[config.mk]
export PLATFORM = ihp-sg13g2
export DESIGN_NAME = delay_tap_mixer
export DESIGN_NICKNAME = d
export VERILOG_FILES = /design/src/rtl/delay_tap_mixer.sv
export SDC_FILE = /design/constraint.sdc
export NUM_CORES = 1
export LEC_CHECK = 0
export BUFFER_PORTS_ARGS = -buffer_cell sg13g2_buf_2
export CAP_MARGIN = 20
export CORE_AREA = 18 18 115 118
export CTS_CLUSTER_DIAMETER = 50
export DETAILED_ROUTE_END_ITERATION = 7
export DIE_AREA = 0 0 133 136
export PLACE_DENSITY = 0.76
export SYNTH_ARGS = -nofsm -noshare
export SYNTH_HDL_FRONTEND = slang
export SYNTH_SLANG_ARGS = --single-unit
[constraint.sdc]
create_clock -name clk -period 1.35 [get_ports clk]
set_input_delay 0.135 -clock clk [delete_from_list [all_inputs] [get_ports clk]]
set_output_delay 0.135 -clock clk [all_outputs]
set_load 0.03 [all_outputs]
[src/rtl/delay_tap_mixer.sv]
// delay_tap_mixer: registers the delay-line tap select, mixes the live sample
// with the selected delayed sample into a saturated echo, and mutes the wet
// term while a newly selected delay line refills.
//
// Optional feature macro: MIX_PEAK_EN (peak hold on peak_out, cleared by peak_clr).
//
// Ports:
//   clk, rst             rising-edge clock, synchronous active-high reset
//   tap_sel / tap_sel_q  requested tap / registered tap driving the line mux
//   gain                 wet gain, wet = (in_dly * gain) >> GAIN_W
//   in_valid/in_ready    input handshake for the live/delayed pair
//   in_live, in_dly      dry sample and delayed sample
//   out_valid/out_ready  output handshake
//   out_data             saturated mix
//   muted                high while the tap FSM is refilling (MUTE)
//   peak_out, peak_clr   peak hold of transferred outputs and its clear
module delay_tap_mixer #(
    parameter int WIDTH       = 8,
    parameter int GAIN_W      = 3,
    parameter int MUTE_CYCLES = 90
) (
    input  logic              clk,
    input  logic              rst,
    input  logic [1:0]        tap_sel,
    output logic [1:0]        tap_sel_q,
    input  logic [GAIN_W-1:0] gain,
    input  logic              in_valid,
    output logic              in_ready,
    input  logic [WIDTH-1:0]  in_live,
    input  logic [WIDTH-1:0]  in_dly,
    output logic              out_valid,
    input  logic              out_ready,
    output logic [WIDTH-1:0]  out_data,
    output logic              muted,
    output logic [WIDTH-1:0]  peak_out,
    input  logic              peak_clr
);

    localparam int PW    = WIDTH + GAIN_W;
    localparam int CNT_W = $clog2(MUTE_CYCLES + 1);
    localparam logic [CNT_W-1:0] CNT_LOAD = CNT_W'(MUTE_CYCLES - 1);

    typedef enum logic {
        RUN  = 1'b0,
        MUTE = 1'b1
    } state_e;

    state_e           state_q;
    logic [CNT_W-1:0] cnt_q;

    // Tap FSM. The counter runs on every clock regardless of the stream
    // handshake because the delay lines shift every clock.
    always_ff @(posedge clk) begin
        if (rst) begin
            state_q   <= MUTE;
            cnt_q     <= CNT_LOAD;
            tap_sel_q <= 2'd0;
        end else begin
            unique case (state_q)
                RUN: begin
                    if (tap_sel != tap_sel_q) begin
                        tap_sel_q <= tap_sel;
                        cnt_q     <= CNT_LOAD;
                        state_q   <= MUTE;
                    end
                end
                MUTE: begin
                    if (tap_sel != tap_sel_q) begin
                        // Restart the refill window for the new line.
                        tap_sel_q <= tap_sel;
                        cnt_q     <= CNT_LOAD;
                    end else if (cnt_q == '0) begin
                        state_q <= RUN;
                    end else begin
                        cnt_q <= cnt_q - CNT_W'(1);
                    end
                end
                default: state_q <= MUTE;
            endcase
        end
    end

    assign muted = (state_q == MUTE);

    // Stream pipeline
    logic             stall;
    logic             s1_valid_q;
    logic [WIDTH-1:0] s1_live_q;
    logic [PW-1:0]    s1_prod_q;
    logic [PW-1:0]    prod_d;
    logic [WIDTH:0]   sum_d;
    logic [WIDTH-1:0] sat_d;
    logic             out_valid_q;
    logic [WIDTH-1:0] out_data_q;

    assign stall    = out_valid_q && !out_ready;
    assign in_ready = !stall;

    // Mute decision is taken at accept; in-flight samples keep their wet term.
    assign prod_d = muted ? '0 : (PW'(in_dly) * PW'(gain));

    assign sum_d = {1'b0, s1_live_q} + {1'b0, s1_prod_q[PW-1:GAIN_W]};
    assign sat_d = sum_d[WIDTH] ? {WIDTH{1'b1}} : sum_d[WIDTH-1:0];

    always_ff @(posedge clk) begin
        if (rst) begin
            s1_valid_q  <= 1'b0;
            s1_live_q   <= '0;
            s1_prod_q   <= '0;
            out_valid_q <= 1'b0;
            out_data_q  <= '0;
        end else if (!stall) begin
            s1_valid_q <= in_valid;
            if (in_valid) begin
                s1_live_q <= in_live;
                s1_prod_q <= prod_d;
            end
            out_valid_q <= s1_valid_q;
            if (s1_valid_q) begin
                out_data_q <= sat_d;
            end
        end
    end

    assign out_valid = out_valid_q;
    assign out_data  = out_data_q;

`ifdef MIX_PEAK_EN
    logic             xfer;
    logic [WIDTH-1:0] peak_q;

    assign xfer = out_valid_q && out_ready;

    // A clear coinciding with a transfer restarts the peak at that value.
    always_ff @(posedge clk) begin
        if (rst) begin
            peak_q <= '0;
        end else if (peak_clr) begin
            peak_q <= xfer ? out_data_q : '0;
        end else if (xfer && (out_data_q > peak_q)) begin
            peak_q <= out_data_q;
        end
    end

    assign peak_out = peak_q;
`else
    logic unused_peak_clr;
    assign unused_peak_clr = peak_clr;
    assign peak_out        = '0;
`endif

endmodule

==> flow_metrics.tcl, run 1 <==
set metrics [dict create \
    metal4_usage 0 \
    fillers 529 \
    drv_fanout 0 \
    syn_area_per_cell_um2 13.8 \
    synth_seq_area_share 0.374 \
    rsz0062_at_grt "yes" \
    cts_tree "built" \
    synth.area.mux_share 0.00385 \
    nets 521 \
    endpoint_kind "register" \
    io_buffers 37 \
    netlist_instances 343 \
    post_dp_cell_area_um2 5770 \
    final_cell_area_um2 6050 \
    syn-cell-area_um2 4720 \
    busiest_layer "Metal2" \
    drtAntennaViolNets 0 \
    clock_sinks 36 \
    grt_max_degree 9 \
    grt_pass1_wl_um 14100 \
    dieArea_um2 18100 \
    drc 0 \
    synth_warnings 1 \
    hold_viol 0 \
    drv_slew 0 \
    violations "negative setup slack" \
    clockBufferDepth 2 \
    clock_power_share 0.207 \
    syn_to_final_growth_pct 28.2 \
    via_per_inst 5.17 \
    grt_antenna_before_repair 0 \
    drv_cap 0 \
    layout_setup_ws_ns -0.0330 \
    crit_fanout 3 \
    drt_iter0_drc 183 \
    finalCritPeriodShare 1.02 \
    synth-compound-area-share 0.173 \
    worstSetupStartpointType "register" \
    use_metal3 0.0914 \
    routed_wl_um 8560 \
    start_util 0.498 \
    layout-drive-gt1-share 0.141 \
    die_h_um 136 \
    fin_tns_setup_ns -0.148 \
    synth_largest_area_cell "dfrbpq_1" \
    peakVddDrop_v 0.00252 \
    gp_congestion 0.480 \
    antenna_cells 0 \
    worst_pin_slew_ns 0.249 \
    setup_viol 7 \
    taps 0 \
    core_area_um2 9480 \
    rows 26 \
    min_path_type "primary input to register" \
    final_util 0.638 \
    vias 2570 \
    fmax_ghz 0.723 \
    synth-xor-area-share 0.105 \
    synth-simple-area-share 0.276 \
    path_class "register to register" \
    grt_pass1_vias 2567 \
    worstPathRequired_ns 1.44 \
    synthTopCellsByArea "dfrbpq_1, nand2_1, xnor2_1" \
    p_seq_frac 0.625 \
    ys_seq_elements 36 \
    fin_crit_ns 1.38 \
    synth_comb_area_leader "simple AND/OR/NAND/NOR gates" \
    pre_cts_ws_ns -0.182 \
    reg2reg_depth 9 \
    hold_depth 2 \
    cts_inserted_buffers 9 \
    fin_skew_ns 0.00250 \
    dp_hpwl_um 7030 \
    power_frac_comb 0.168 \
    stdcell_count 497 \
    dieWidth_um 133 \
    grt_usage 0.0677 \
    maxSlewHeadroom 0.901 \
    sw_frac_of_total 0.201 \
    gr-total-overflow 0 \
    p_per_area_nw_per_um2 391 \
    synth_top_area_frac 0.374 \
    arrival_ns 1.47 \
    p_int_w 0.00189 \
    metal2_usage 0.194 \
    leakagePower_nw 239 \
    outcome "complete, but fails checks" \
    clk_latency_ns 0.22 \
    clk_pin_slew_ns 0.04 \
    dr.pass1.iters 4 \
    p_sw_w 0.000476 \
    cts_root_buf "buf_4" \
    dp_cells 479 \
    r2r_setup_slack_ns -0.03 \
    yosysUniqueCellTypes 30 \
    cts_max_level 3 \
    wl_per_cell_um 17.2 \
    boundaryPins 47 \
]
## path summary, 6_finish.rpt
path,endpoint,start
max,out_data[0],s1_live_q[1]
min,tap_sel_q[1],tap_sel[1]
max reg2reg,out_data[0],s1_live_q[1]
min reg2reg,out_data[2],out_data[2]
## power groups by stage
stage,clock network [W],registers (W),logic (W)
after global placement,0,0.00149,0.000376
after detailed placement,0,0.00150,0.000385
after global routing,0.000556,0.00148,0.000443
final,0.000491,0.00148,0.000397
after CTS,0.000508,0.00148,0.000386
after floorplan,0,0.00151,0.000244
## state kept, by name (all words and copies together), names as in the netlist
register,count
cnt_q,7
muted,1
tap_sel_q,2
out_valid,1
out_data,8
s1_valid_q,1
s1_prod_q,8
s1_live_q,8
## area by class of cell
| cell class | count | area [µm²] | share of cell area |
|---|---|---|---|
| clock buffers | 9 | 131 | 0.0216 |
| clock inverters | 4 | 21.8 | 0.00360 |
| inverters | 17 | 92.5 | 0.0153 |
| multi-input cells | 264 | 2680 | 0.443 |
| flip-flops and latches | 36 | 1770 | 0.292 |
| tie cells | 44 | 319 | 0.0528 |
| repair buffers | 123 | 1040 | 0.171 |
## per-stage QoR
stage	hold slack (ns)	total power (W)
global placement	0.292	0.00187
global route	0.0471	0.00248
finish	0.0722	0.00237
floorplan	0.225	0.00176
detailed placement	0.298	0.00188
CTS	0.0603	0.00237
## cells in the mapped netlist
| cell type | count |
|---|---|
| a21o_1 | 9 |
| a21oi_1 | 21 |
| a221oi_1 | 10 |
| a22oi_1 | 12 |
| and2_1 | 9 |
| and3_1 | 2 |
| buf_1 | 16 |
| buf_2 | 6 |
| buf_8 | 2 |
| dfrbpq_1 | 36 |
| inv_1 | 17 |
| mux2_1 | 1 |
| nand2_1 | 52 |
| nand2_2 | 2 |
| nand2b_1 | 10 |
| nand3_1 | 11 |
| nand3b_1 | 4 |
| nand4_1 | 4 |
| nor2_1 | 23 |
| nor2b_1 | 7 |
| nor3_1 | 9 |
| nor4_1 | 1 |
| o21ai_1 | 26 |
| or2_1 | 9 |
| or3_1 | 5 |
| or4_1 | 3 |
| tiehi | 1 |
| tielo | 1 |
| xnor2_1 | 26 |
| xor2_1 | 8 |
## cell families after synthesis
group | Yosys count
compound gates | 78
simple gates | 151
flops | 36
mux | 1
buf+inv | 41
xor+xnor | 34
other cells | 2
## repair_timing
item,CTS,global route
setup buffers,1,4
resized for setup,2,14
hold buffers,0,0
pin swaps,10,20
endpoints found under the setup margin,8,14
## critical path: stages (launching register included)
cell and delay, ns:
dfrbpq_2 0.19, a22oi_1 0.10, or3_1 0.12, nand3_1 0.10, a221oi_1 0.24, buf_2 0.14
nor3_2 0.04, o21ai_1 0.14, a21o_1 0.14, a221oi_1 0.06
## routing by layer
metal,wire (µm),vias up
Metal5,0,-
Metal4,211,0
Metal3,3280,41
Metal2,5060,1067
Metal1,-,1462
## cell usage in the layout, fill, tap and decap left out, types with 7 or more instances in the layout
cell type,count
tielo,8
buf_4,11
nand2_1,51
nor2_1,22
a22oi_1,12
xnor2_1,26
a21o_1,9
a221oi_1,10
nand2b_1,10
tiehi,36
nor2b_1,7
dfrbpq_1,34
nand3_1,11
or2_1,9
buf_1,74
inv_1,21
xor2_1,8
buf_2,44
a21oi_1,20
and2_1,9
o21ai_1,26
(Power assumes the default switching activity.)
==> run 2: changes to the inputs <==
Settings changed: CORE_AREA 18 18 115 118 to 18 18 114 117, CTS_BUF_LIST from default to sg13g2_buf_4, DIE_AREA 0 0 133 136 to 0 0 132 135, PLACE_DENSITY 0.76 to 0.78.
==> run 2 against run 1 <==
Effect of this change: design area decreased by 0.36%; die area down 1.5%; sequential power about the same; highest routed layer unchanged; first-iteration DRC count shrank 25%; combinational power about the same; the run still ends with negative setup slack unresolved; worst hold slack improved by 0.0024 ns; worst setup slack lost 0.023 ns.
==> flow_metrics.tcl, run 2 (synthesized netlist as in run 1, its figures left out) <==
set metrics [dict create \
    outcome "complete, but fails checks" \
    violations "negative setup slack" \
    dieArea_um2 17800 \
    die_h_um 135 \
    grt_pass1_wl_um 14200 \
    cts_inserted_buffers 9 \
    leakagePower_nw 213 \
    clockBufferDepth 2 \
    path_buf_inv 1 \
    clk_latency_ns 0.22 \
    grt_antenna_before_repair 0 \
    cts_max_level 3 \
    slowest_delay_ns 0.28 \
    hold_depth 2 \
    routed_wl_um 8400 \
    cp_top_family "simple AND/OR/NAND/NOR gates" \
    arrival_ns 1.49 \
    dr_wl_metal4_um 149 \
    fin_skew_ns 0.00295 \
    fmax_ghz 0.711 \
    dieWidth_um 132 \
    worst_pin_slew_ns 0.227 \
    rsz0062_at_grt "yes" \
    dr.pass1.iters 4 \
    nets 517 \
    taps 0 \
    gr-total-overflow 0 \
    slowest_stage "or4_1" \
    maxSlewHeadroom 0.909 \
    min_path_type "primary input to register" \
    peakVddDrop_v 0.00372 \
    route.metal3.wl_um 3340 \
    finalCritPeriodShare 1.04 \
    cp_cell_sequence "a22oi_1 > or3_1 > buf_1 > a21oi_2 > a221oi_1 > nor2_2 > nor3_1 > or4_1 > a221oi_1" \
    highest-signal-layer "Metal4" \
    core_area_um2 9030 \
    layout_setup_ws_ns -0.0562 \
    cp_num_cells 9 \
    hold_ws_ns 0.0746 \
    drv_cap 0 \
    path_class "register to register" \
    mostFrequentLayoutCells "buf_1, nand2_1, buf_2" \
    stdcell_count 493 \
    endpoint_kind "register" \
    reg2reg_depth 9 \
    drtAntennaViolNets 0 \
    worstPathRequired_ns 1.43 \
    vias 2558 \
    worstSetupStartpointType "register" \
    layout-drive-gt1-share 0.138 \
    start_util 0.523 \
    dp_hpwl_um 6980 \
    crit_fanout 6 \
    grt_pass1_vias 2554 \
    gp_congestion 0.484 \
    drc 0 \
    p_per_area_nw_per_um2 393 \
    post_dp_cell_area_um2 5780 \
    dp_cells 476 \
    via_per_inst 5.19 \
    clock_sinks 36 \
    metal2_length_um 4910 \
    wl_per_cell_um 17.0 \
    final_common_cell "buf_1" \
    drv_fanout 0 \
    cts_tree "built" \
    cpMostUsedCell "a221oi_1" \
    rows 25 \
    final_cell_area_um2 6030 \
    cts_root_buf "buf_4" \
    io_buffers 37 \
    fin_tns_setup_ns -0.283 \
    fin_crit_ns 1.41 \
    setup_viol 7 \
    boundaryPins 47 \
    finalPower_w 0.00237 \
    drv_slew 0 \
    grt_usage 0.0684 \
    drt_iter0_drc 138 \
    clk_pin_slew_ns 0.04 \
    syn_to_final_growth_pct 27.8 \
    grt_max_degree 9 \
    hold_viol 0 \
    antenna_cells 0 \
]
-- run 2: cell count changes in the layout (fill, tap and decap cells not counted) --
cell     delta
a21oi_1     -2
a21oi_2     +2
buf_1       -2
buf_2       -3
buf_8       +1
nor3_1      +2
nor3_2      -2
-- run 2: layout make-up --
cell class / count / area, µm²
fill: 488 / 3000
multi-input combinational: 264 / 2680
sequential: 36 / 1770
timing repair buffer: 119 / 1020
tie: 44 / 319
clock buffer: 9 / 131
inverter: 17 / 92.5
clock inverter: 4 / 21.8
-- run 2: repair_timing --
action	CTS	global route
hold buffers	0	0
setup endpoints to repair	7	12
setup buffers	1	3
resized for setup	3	9
pin swaps	5	16
-- run 2: worst reg2reg max path: cells and delay by family (launching register included) --
family | cells | stage delay, ns
and+or+nand+nor | 4 | 0.61
DFF | 1 | 0.20
buffers and inverters | 1 | 0.09
AOI/OAI and AO/OA | 4 | 0.36
-- run 2: final timing paths --
path | slack (ns) | endpoint | startpoint
worst min-delay path | 0.07 | tap_sel_q[1] | tap_sel[1]
worst max-delay path | -0.06 | out_data[5] | s1_live_q[1]
worst max register to register | -0.06 | out_data[5] | s1_live_q[1]
worst min register to register | 0.30 | out_data[2] | out_data[2]
-- run 2: power breakdown --
part / internal (W) / switching [W]
combinational: 0.000172 / 0.000223
sequential: 0.00147 / 0.0000163
clock: 0.000253 / 0.000240
total: 0.00189 / 0.000479
-- run 2: stage by stage --
step,util,setup slack (ns)
after floorplan,-,0.0158
after global placement,0.640,-0.0826
after detailed placement,0.640,-0.154
after CTS,0.658,-0.0508
after global routing,0.668,-0.171
final,0.668,-0.0562
-- run 2: metal layers --
| metal | vias to the layer above | global-route usage |
|---|---|---|
| Metal1 | 1445 | - |
| Metal3 | 33 | 0.0918 |
| Metal4 | 0 | 0 |
| Metal5 | - | 0 |
| Metal2 | 1080 | 0.197 |
==> run 3: changes to the inputs <==
Settings changed: BUFFER_PORTS_ARGS -buffer_cell sg13g2_buf_2 to -buffer_cell sg13g2_buf_4.
==> run 3 against run 2 <==
Effect of this change: the run still ends with negative setup slack unresolved; combinational power increased by 7.1%; total power up 1.4%; flip-flop and latch count did not move; register-to-register slack is essentially flat; sequential power barely moved; clock skew up 0.00098 ns; die area did not move; design area grew 4.2%; final cell count up 1.8%; critical path type unchanged; worst setup slack worse by 0.0081 ns; sequential share of layout area down 1.1 points; largest cell class unchanged.
==> flow_metrics.tcl, run 3 (synthesized netlist as in run 1, its figures left out) <==
set metrics [dict create \
    outcome "complete, but fails checks" \
    violations "negative setup slack" \
    mostFrequentLayoutCells "buf_1, nand2_1, buf_4" \
    worst_pin_slew_ns 0.244 \
    grt_usage 0.0733 \
    highest-signal-layer "Metal4" \
    rsz0062_at_grt "yes" \
    gr-total-overflow 0 \
    clk_pin_slew_ns 0.04 \
    grt_antenna_before_repair 0 \
    metal2_length_um 5210 \
    fin_skew_ns 0.00393 \
    nets 526 \
    dr_wl_metal4_um 318 \
    start_util 0.523 \
    final_common_cell "buf_1" \
    hold_buffers 0 \
    layout_setup_ws_ns -0.0643 \
    grt_pass1_wl_um 15200 \
    drtAntennaViolNets 0 \
    r2r-start "s1_live_q[0]" \
    taps 0 \
    clockBufferDepth 2 \
    path_class "register to register" \
    r2r_setup_slack_ns -0.06 \
    vias 2642 \
    maxSlewHeadroom 0.903 \
    finalPower_w 0.00240 \
    wl_per_cell_um 17.9 \
    drc 0 \
    worstPathRequired_ns 1.43 \
    worstHoldStart "rst" \
    fin_crit_ns 1.41 \
    fillers 453 \
    dp_hpwl_um 7320 \
    boundaryPins 47 \
    cts_root_buf "buf_4" \
    drv_slew 0 \
    antenna_cells 0 \
    fin_tns_setup_ns -0.277 \
    layout-drive-gt1-share 0.139 \
    reg2reg_depth 10 \
    core_area_um2 9030 \
    fmax_ghz 0.707 \
    syn_to_final_growth_pct 33.1 \
    grt_max_degree 9 \
    hold_viol 0 \
    hold_depth 2 \
    setup_viol 7 \
    cts_inserted_buffers 9 \
    endpoint_kind "register" \
    stdcell_count 502 \
    clock_sinks 36 \
    p_per_area_nw_per_um2 382 \
    io_buffers 37 \
    route.metal3.wl_um 3470 \
    leakagePower_nw 207 \
    via_per_inst 5.26 \
    clk_latency_ns 0.22 \
    dieArea_um2 17800 \
    min_path_type "primary input to register" \
    peakVddDrop_v 0.00306 \
    drv_fanout 0 \
    arrival_ns 1.49 \
    drt_iter0_drc 183 \
    dr.pass1.iters 4 \
    rows 25 \
    timing.rr.end "out_data[5]" \
    worstSetupStartpointType "register" \
    crit_fanout 3 \
    cts_tree "built" \
    routed_wl_um 9000 \
    die_h_um 135 \
    dieWidth_um 132 \
    grt_pass1_vias 2686 \
    min_to "tap_sel_q[0]" \
    drv_cap 0 \
    dp_cells 472 \
    pre_cts_ws_ns -0.125 \
    finalCritPeriodShare 1.05 \
    cts_max_level 3 \
    gp_congestion 0.484 \
]
run 3: metrics by stage:
| stage | util | instance area [µm²] | hold WS, ns |
|---|---|---|---|
| after floorplan | - | 5030 | 0.225 |
| after global placement | 0.660 | 5960 | 0.290 |
| after detailed placement | 0.660 | 5960 | 0.294 |
| after CTS | 0.688 | 6210 | 0.0545 |
| after global routing | 0.696 | 6280 | 0.0519 |
| final | 0.696 | 6280 | 0.0620 |
run 3: worst max-delay path, stage by stage, from the launching register on:
cell,delay (ns)
dfrbpq_1,0.19
a22oi_1,0.09
or3_1,0.15
buf_4,0.08
a21oi_2,0.07
a221oi_1,0.07
nor2_2,0.11
nor3_2,0.04
or4_1,0.24
buf_2,0.10
a221oi_1,0.12
run 3: layout make-up:
cell class                 instances  area (µm²)  area share
clock buffer                       9         131      0.0208
clock inverter                     4        21.8     0.00347
tie                               44         319      0.0508
timing repair buffer             128        1280       0.205
multi-input combinational        264        2660       0.424
inverter                          17        92.5      0.0147
sequential                        36        1770       0.282
run 3: power by group:
| part | internal (W) | total (W) | switching, W |
|---|---|---|---|
| clock network | 0.000253 | 0.000495 | 0.000242 |
| registers | 0.00147 | 0.00148 | 0.0000177 |
| logic | 0.000198 | 0.000424 | 0.000226 |
run 3: worst max-delay path by stage:
stage / startpoint / end / slack [ns]
floorplan: s1_live_q[1] / out_data[1] / 0.02
global placement: in_dly[2] / s1_prod_q[9] / -0.07
detailed placement: gain[2] / s1_prod_q[9] / -0.13
CTS: s1_prod_q[3] / out_data[5] / -0.07
global route: s1_live_q[0] / out_data[6] / -0.17
finish: s1_live_q[0] / out_data[5] / -0.06
run 3: metal layers:
layer | GRT usage | up-vias
Metal1 | - | 1459
Metal2 | 0.212 | 1120
Metal3 | 0.0977 | 63
Metal4 | 0 | 0
Metal5 | 0 | -
run 3: timing repair:
action / 4_1_cts / 5_1_grt
setup buffers: 13 / 5
setup endpoints to repair: 8 / 12
endpoints found under the hold margin: 0 / 0
pin swaps: 11 / 15
resized for setup: 3 / 7
